[config.mk]
export PLATFORM = asap7
export DESIGN_NAME = led_arbiter
export DESIGN_NICKNAME = d
export VERILOG_FILES = /design/src/rtl/led_arbiter.sv
export SDC_FILE = /design/constraint.sdc
export NUM_CORES = 1
export LEC_CHECK = 0
export ABC_AREA = 1
export BUFFER_PORTS_ARGS = -buffer_cell BUFx4_ASAP7_75t_R
export CORE_MARGIN = 0.75
export CORE_UTILIZATION = 45
export CORNER = TC
export CTS_BUF_LIST = BUFx16f_ASAP7_75t_R
export CTS_CLUSTER_SIZE = 8
export DETAILED_ROUTE_END_ITERATION = 10
export PLACE_DENSITY = 0.68
export SLEW_MARGIN = 40
export SYNTH_ARGS = -nofsm -noshare
export SYNTH_HDL_FRONTEND = slang
export SYNTH_SLANG_ARGS = --single-unit
[constraint.sdc]
# times in ps, capacitances in fF
create_clock -name clk -period 360 [get_ports clk]
set_input_delay 36 -clock clk [delete_from_list [all_inputs] [get_ports clk]]
set_output_delay 36 -clock clk [all_outputs]
set_load 5 [all_outputs]
[src/rtl/led_arbiter.sv]
// Round-robin time-slice arbiter that shares one 8-LED bank between four requesters.
// The winner owns the bank for at most 2^SLICE_BITS cycles. Every release is followed by one idle cycle.
module led_arbiter #(
  parameter int unsigned SLICE_BITS   = 20,
  parameter logic [7:0]  IDLE_PATTERN = 8'h00
) (
  input  logic        clk,
  input  logic        rstn,
  input  logic [3:0]  req,
  input  logic [31:0] src_data,
  output logic [3:0]  gnt,
  output logic [7:0]  leds,
  output logic        busy,
  output logic        expired
);

  typedef enum logic {S_IDLE, S_GRANT} state_e;

  state_e                state_q;
  logic [1:0]            owner_q;
  logic [1:0]            ptr_q;
  logic [SLICE_BITS-1:0] cnt_q;
  logic [3:0]            gnt_q;
  logic [7:0]            leds_q;

  logic [1:0]            owner_d;
  logic                  grant_d;
  logic [1:0]            idx;
  logic [7:0]            lane_owner;
  logic                  slice_end;

  // First set request bit, searched from ptr upward (mod 4).
  always_comb begin
    owner_d = '0;
    grant_d = 1'b0;
    idx     = '0;
    for (int unsigned i = 0; i < 4; i++) begin
      idx = ptr_q + 2'(i);
      if (!grant_d && req[idx]) begin
        owner_d = idx;
        grant_d = 1'b1;
      end
    end
  end

  assign lane_owner = src_data[{owner_q, 3'b000} +: 8];
  assign slice_end  = (cnt_q == '1);

  // Decoded from the registered count so that an early release on the final cycle suppresses the pulse.
  assign expired = (state_q == S_GRANT) && req[owner_q] && slice_end;
  assign gnt     = gnt_q;
  assign leds    = leds_q;
  assign busy    = |gnt_q;

  always_ff @(posedge clk) begin
    if (!rstn) begin
      state_q <= S_IDLE;
      owner_q <= '0;
      ptr_q   <= '0;
      cnt_q   <= '0;
      gnt_q   <= '0;
      leds_q  <= IDLE_PATTERN;
    end else begin
      case (state_q)
        S_IDLE: begin
          leds_q <= IDLE_PATTERN;
          if (grant_d) begin
            owner_q <= owner_d;
            gnt_q   <= 4'b0001 << owner_d;
            cnt_q   <= '0;
            state_q <= S_GRANT;
          end
        end
        S_GRANT: begin
          leds_q <= lane_owner;
          if (!req[owner_q] || slice_end) begin
            gnt_q   <= '0;
            ptr_q   <= owner_q + 2'd1;
            state_q <= S_IDLE;
          end else begin
            cnt_q <= cnt_q + SLICE_BITS'(1);
          end
        end
        default: state_q <= S_IDLE;
      endcase
    end
  end

endmodule
== Yosys cells after proc, flatten, opt, wreduce, memory -nomap -nowiden ==
Index checks and enable logic that the tools add are counted.
Word-level totals
  input port bits: 38
  flip-flop bits (word level): 37
Cells by class
  $lt $le $gt $ge: 5
  $add $sub $neg: 5
  bitwise operators: 1
  muxes and demuxes: 28
  equality and inequality tests: 4
  reductions and logical operators: 15
  shifts and indexed selects: 2
Operators with widths (number)
  $mux W20: 2
  $pmux W20 S2: 1
  $shiftx A32 B6 Y8: 1
  $add A20 B1 Y20 const B: 1
  $eq A20 B20 Y1 const B: 1
  $pmux W8 S2: 1
  $lt A2 B3 Y1 const B: 5
  $mux W1: 11
  $bmux W1 S2: 5
  $mux W2: 4
  $mux W4: 2
  $pmux W4 S2: 1
  $reduce_and A2 Y1: 4
  $logic_and A1 B1 Y1: 5
  $add A2 B1 Y2 const B: 2
  $add A2 B2 Y2 const B: 2
  $logic_not A1 Y1: 4
  $ne A2 B2 Y1 const B: 2
  $reduce_or A4 Y1: 1
  $shl A1 B2 Y4 const A: 1
  $ne A2 B1 Y1 const B: 1
  $pmux W1 S2: 1
  $logic_or A1 B1 Y1: 1
  $not A1 Y1: 1

== Logic depth before layout (Yosys ltp) ==
Gate-level depths: netlist of run 1.
  word-level depth: 15
  depth in mapped cells: 12
  gate-level depth less buffers: 10

== Least setup slack after synthesis of run 1 ==
Ideal clock, no wire load.
  path kind: flip-flop to flip-flop
  start: register ptr_q[0]
  end: register cnt_q[16]
  stages on the path, launching flop included: 10
  data arrival time: 290.8 ps
  path slack: 51.7 ps
  cell sequence: DFFHQNx1 -> BUFx6f -> NOR2x1 -> NOR2x1 -> NAND2x1 -> OA21x2 -> AOI21x1 -> NAND2x2 -> INVx2 -> OA21x2
Between the ends
  cells in the longest elaborated chain, start to end: 14
Ends and longest elaborated chain
  start: declaration: RTL line 21  | logic [1:0] ptr_q;
  start signal: assignment: RTL line 78  | ptr_q <= owner_q + 2'd1;
  parallel branches: the longest is 11 deep, another holds $add A2 B1 Y2
  $mux W1 *: RTL line 39  | if (!grant_d && req[idx]) begin
  $ne A2 B2 Y1 (no line) *
  $reduce_and A2 Y1 (no line) *
  end signal: assignment: RTL line 81  | cnt_q <= cnt_q + SLICE_BITS'(1);
  end: declaration: RTL line 22  | logic [SLICE_BITS-1:0] cnt_q;
Mark *: on every way between the ends. The select of a mux whose other input is x is not followed.
A chain may end at the register's enable or synchronous reset.

== Final worst setup path of run 1 ==
  start: register ptr_q[0]
  end: register cnt_q[1]
The elaborated chain is that of the path after synthesis.

==> metrics.md, run 1 <==
| Metric | Value |
|---|---|
| Setup Fix Bufs, Post-CTS | 3 |
| Initial DRT Pass Iterations | 4 |
| Mapped Cells | 345 |
| I/O pins | 52 |
| CP endpoint kind | flop |
| Core Box Area | 85.8 sq um |
| Synth top area share | 27.2% |
| CTS H-tree depth | 2 |
| Most frequent cells in the layout | NAND2x1, OA21x2, BUFx4 |
| Max-Cap Viols | 0 |
| Final hold violations | 0 |
| Worst setup path start | ptr_q[0] |
| Clock latency at the later pin of the worst-skew pair | 40 ps |
| Sum Neg Setup Slack | 0 ps |
| Vias | 2888 |
| Synth area leader | DFFHQNx1 |
| Syn avg cell area | 0.115 sq um |
| Share of cells above drive strength 1 | 36.9% |
| Req. time, crit path | 388 ps |
| Worst-path clk slew | 11 ps |
| DIE HEIGHT | 10.9 um |
| CTS Buffer Depth | 2 |
| Syn_nets | 383 |
| Sequential area share after synthesis | 27.2% |
| Worst VDD drop | 4410 uV |
| CTS root buffer | BUFx16f |
| DR DRC count | 0 |
| Port bufs | 51 |
| Clock network power share | 26.9% |
| Placed cell area | 46.3 sq um |
| Diodes inserted | 0 |
| CTS Hold Buffers Added | 0 |
| HP Start | rstn |
| Gate power share | 47.9% |
| Clock skew | 2.66 ps |
| #FFs+latches synth | 37 |
| Vias in the first global route | 2947 |
| Critical R2R Launch | ptr_q[0] |
| Avg Vias per Cell | 6.12 |
| Min-delay worst type | input pin to flop |
| Starting DRC count in detailed routing | 38 |
| Int Pwr | 0.000393 W |
| Initial Util | 46.2% |
| Crit Path Category | flop to flop |
| Cell Rows | 34 |
| Design area | 48.6 sq um |
| Total CTS buffers | 5 |
| DIE AREA | 118 sq um |
| Pwr/cell area | 12800 mW/mm^2 |
| CTS tree | built |
| Post-route setup slack | 22.7 ps |
| Synth Cell Area | 39.6 sq um |
| Final wirelength | 739 um |
| Area delta synth->final | 22.7% |
| Wire per inst | 1.57 um |
| Slew Limit Fails | 0 |
| Fin cells | 472 |
| Sequential power share | 25.2% |
| CTS sink cnt | 37 |
| Startpoint types | flop |
| Leading cell type in the layout, fill and taps excluded | NAND2x1 |
| Worst Path Max Fanout | 8 |
| Distinct cells, synth | 28 |
| Fin crit share | 93.7% |
| Unrepaired setup endpoints after global routing | false |
| Yosys warnings | 1 |
| Final count of negative-setup-slack endpoints | 0 |
| Switching Power | 0.000230 W |
| Die X | 10.9 um |
| Switching part of the total power | 37.0% |
| Global route overflow | 0 |
| Gates resized, CTS repair | 0 |
| FMAX | 2960 MHz |
| NumNets Final | 442 |
| Pre-CTS setup slack | -19.0 ps |
| Leak | 44.6 nW |
| Synth area leaders | DFFHQNx1, OA21x2, NAND2x1 |
| Min cycle time layout | 337 ps |
| Worst Tran Pin Value | 111 ps |
| GP Congestion | 0.570 |
| Routed Antenna Nets | 0 |
| Placed insts | 462 |
| Status | completed |
| CP arrival | 365 ps |
| First-pass GRT wire length | 1260 um |
| Relative slew slack | 65.2% |
| HPWL after DPL | 582 um |
| GRT Total Usage | 8.01% |
| Largest net degree at the start of global routing | 18 |
==> power by group through the flow <==
stage                     logic [W]  registers [W]  clock network, W
after floorplan            0.000254       0.000156                 0
after global placement     0.000293       0.000160                 0
after detailed placement   0.000294       0.000160                 0
after CTS                  0.000300       0.000157          0.000169
after global routing       0.000314       0.000158          0.000173
final                      0.000299       0.000157          0.000168
==> final cells by class <==
| class | count | area, sq um |
|---|---|---|
| Sequential cell | 37 | 10.8 |
| Fill cell | 464 | 37.1 |
| Inverter | 49 | 2.27 |
| Timing Repair Buffer | 66 | 6.58 |
| Multi-Input combinational cell | 245 | 25.0 |
| Clock inverter | 1 | 0.0583 |
| Tap cell | 68 | 1.98 |
| Clock buffer | 6 | 1.92 |
==> metrics by stage <==
step           util [%]  hold slack [ps]  power (W)
6_report           56.7             38.0   0.000623
2_1_floorplan         -             51.7   0.000410
5_1_grt            56.7             40.4   0.000645
4_1_cts            56.7             37.3   0.000627
3_3_place_gp       54.0             53.8   0.000453
3_5_place_dp       54.0             54.2   0.000454
==> final timing paths <==
| path | end | slack (ps) | cells past startpoint |
|---|---|---|---|
| worst max-delay path | cnt_q[1] | 23 | 10 |
| worst min-delay path | gnt[0] | 38 | 3 |
| worst max register to register | cnt_q[1] | 23 | 10 |
| worst min register to register | cnt_q[7] | 55 | 1 |
==> synth_stat cells (all sizes together) <==
cell    number
BUF         14
AOI211       1
OA21        52
NOR3         3
OR3          6
AOI21       28
AND3         4
OR2          1
OAI22        3
DFFHQN      37
AOI22        6
XOR2         3
INV         49
AO21         9
NOR2        43
OR4          2
AND2         7
NAND2       59
XNOR2        1
OAI21       17
==> flip-flops by register name (all words and copies together) (netlist names) <==
signal   count
cnt_q       20
leds         8
gnt          4
owner_q      2
ptr_q        2
state_q      1
==> worst max-delay path: stages (launching register included) <==
cell and delay (ps):
DFFHQNx1 82, NAND2x1 42, INVx1 22, NOR2x1 15, NAND2x1 17, OA21x2 33
AOI21x1 20, BUFx6f 25, BUFx3 24, AND2x2 22, OA21x2 20
==> per-layer routing <==
metal  global-route usage, %  wire length (um)  share of wire, %  up-vias
M6                         0                 0                 0        0
M1                         -                 -                 -     1231
M7                         0                 0                 0        -
M2                      17.7               297                40     1500
M4                      2.07                35               4.7       46
M5                      3.10                35               4.7        0
M3                      16.1               371                50      111
==> cell families after synthesis <==
family | synth area share, %
AOI/OAI and AO/OA | 32.4
xor gates and xnor gates | 1.62
buffers and inverters | 9.64
DFF | 27.2
and+or+nand+nor | 29.1
(Power assumes the default switching activity.)
==> run 2, diff against run 1 <==
--- a/config.mk
+++ b/config.mk
@@ -7,6 +7,7 @@
 export LEC_CHECK = 0
 export ABC_AREA = 1
 export BUFFER_PORTS_ARGS = -buffer_cell BUFx4_ASAP7_75t_R
+export CORE_ASPECT_RATIO = 0.8
 export CORE_MARGIN = 0.75
 export CORE_UTILIZATION = 45
 export CORNER = TC
==> constraint.sdc (replaced) <==
# times in ps, capacitances in fF
create_clock -name clk -period 360 [get_ports clk]
set_input_delay 36 -clock clk [delete_from_list [all_inputs] [get_ports clk]]
set_output_delay 36 -clock clk [all_outputs]
set_load 2 [all_outputs]
==> run 2 against run 1 <==
Against the previous run: clock-buffer cell count fell by 1; maximum frequency decreased by 2.1%; sequential cell count stayed put; total power shrank 6.4%; via count rose by 2.1%; utilization down 0.56 points; clock skew is 0.27 ps lower; die area grew 0.14%; critical path depth decreased by 1.
==> metrics.md, run 2 (same netlist as run 1, synthesis figures left out) <==
| Metric | Value |
|---|---|
| First-pass GRT wire length | 1250 um |
| Relative slew slack | 63.6% |
| WL M2 | 335 um |
| Req. time, crit path | 386 ps |
| DR DRC count | 0 |
| Initial DRT Pass Iterations | 2 |
| Avg Vias per Cell | 6.42 |
| Worst Reg-to-Reg Cells | 9 |
| CTS Buffer Depth | 2 |
| Share of cells above drive strength 1 | 36.1% |
| Vias in the first global route | 2817 |
| CTS root buffer | BUFx16f |
| Max-Cap Viols | 0 |
| Worst setup path start | ptr_q[0] |
| Critical R2R Launch | ptr_q[0] |
| Port bufs | 51 |
| Unrepaired setup endpoints after global routing | false |
| Leading cell type in the layout, fill and taps excluded | NAND2x1 |
| Core Box Area | 84.9 sq um |
| Final wirelength | 749 um |
| Worst-path clk slew | 10 ps |
| Worst Tran Pin Value | 116 ps |
| Starting DRC count in detailed routing | 44 |
| Crit Path Category | flop to flop |
| Most frequent cells in the layout | NAND2x1, OA21x2, BUFx4 |
| Routed Antenna Nets | 0 |
| DIE AREA | 119 sq um |
| CTS sink cnt | 37 |
| Cell Rows | 30 |
| Fin crit share | 95.7% |
| Total CTS buffers | 5 |
| Largest register FFs | 20 |
| WHS Path Cells | 3 |
| Setup Fix Bufs, Post-CTS | 0 |
| Filler instances | 449 |
| CTS tree | built |
| GP Congestion | 0.542 |
| Min cycle time layout | 345 ps |
| Slew Limit Fails | 0 |
| CP endpoint kind | flop |
| Diodes inserted | 0 |
| Global route overflow | 0 |
| FMAX | 2900 MHz |
| NumNets Final | 437 |
| CP arrival | 371 ps |
| Worst Path Max Fanout | 9 |
| Wire length on M4 | 54 um |
| Clock skew | 2.39 ps |
| CTS H-tree depth | 2 |
| Startpoint types | flop |
| Pwr/cell area | 12200 mW/mm^2 |
| HPWL after DPL | 574 um |
| I/O pins | 52 |
| GRT Total Usage | 7.85% |
| Sum Neg Setup Slack | 0 ps |
| Vias | 2948 |
| Final count of negative-setup-slack endpoints | 0 |
| Largest net degree at the start of global routing | 18 |
| Clock latency at the later pin of the worst-skew pair | 40 ps |
| Worst VDD drop | 4870 uV |
| Die X | 12.0 um |
| Leak | 43.4 nW |
| Min-delay worst type | input pin to flop |
| Top reg by flops | cnt_q |
| CTS Hold Buffers Added | 0 |
| HP Start | rstn |
| Hold slack | 39.7 ps |
| Top Metal Used | M5 |
| Area delta synth->final | 20.2% |
| WL M3 | 340 um |
| Final hold violations | 0 |
| Status | completed |
| Initial Util | 46.7% |
| DIE HEIGHT | 9.89 um |
| Wire per inst | 1.63 um |
==> run 2: where the power goes <==
part | switching (W) | internal (W) | total [W]
logic | 0.000154 | 0.000124 | 0.000279
registers | 0.0000108 | 0.000147 | 0.000158
clock network | 0.0000494 | 0.0000969 | 0.000146
==> run 2: layout make-up <==
| class | instances | area [sq um] | share of cell area, % |
|---|---|---|---|
| inverters | 49 | 2.27 | 4.78 |
| clock buffers | 5 | 1.60 | 3.37 |
| repair buffers | 61 | 6.08 | 12.8 |
| clock inverters | 2 | 0.102 | 0.214 |
| well taps | 60 | 1.75 | 3.67 |
| flip-flops and latches | 37 | 10.8 | 22.7 |
| multi-input cells | 245 | 25.0 | 52.5 |
==> run 2: path summary, 6_finish.rpt <==
kind	endpoint	slack (ps)
worst min register to register	cnt_q[7]	54
worst min-delay path	ptr_q[0]	40
worst max-delay path	cnt_q[3]	15
worst max register to register	cnt_q[3]	15
==> run 2: critical path, cell delays in order (launching register included) <==
cell      delay, ps
DFFHQNx2         83
NAND2x1          37
INVx1            22
NOR2x1           15
NAND2x1          17
OA21x2           33
AOI21x1          40
BUFx3            38
AND2x2           23
OA21x2           20
==> run 2: layer usage <==
metal / vias to the layer above / global-route usage (%)
M1: 1221 / -
M2: 1565 / 19.3
M3: 132 / 14.8
M4: 30 / 2.11
M5: 0 / 1.90
M6: 0 / 0
M7: - / 0
==> run 2: timing repair <==
action	in CTS	in global routing
gates resized for setup	0	1
setup endpoints to repair	0	5
endpoints found under the hold margin	0	0
==> run 2: through the flow <==
stage | total power (W) | util, % | area (sq um) | worst slack [ps] | instances
floorplan | 0.000397 | - | 39.6 | 51.7 | 345
finish | 0.000583 | 56.1 | 47.6 | 15.3 | 459
global route | 0.000603 | 56.1 | 47.6 | 5.08 | 459
global placement | 0.000438 | 54.1 | 45.9 | 10.5 | 452
detailed placement | 0.000440 | 54.1 | 45.9 | 1.58 | 452
CTS | 0.000586 | 56.1 | 47.6 | 4.18 | 459
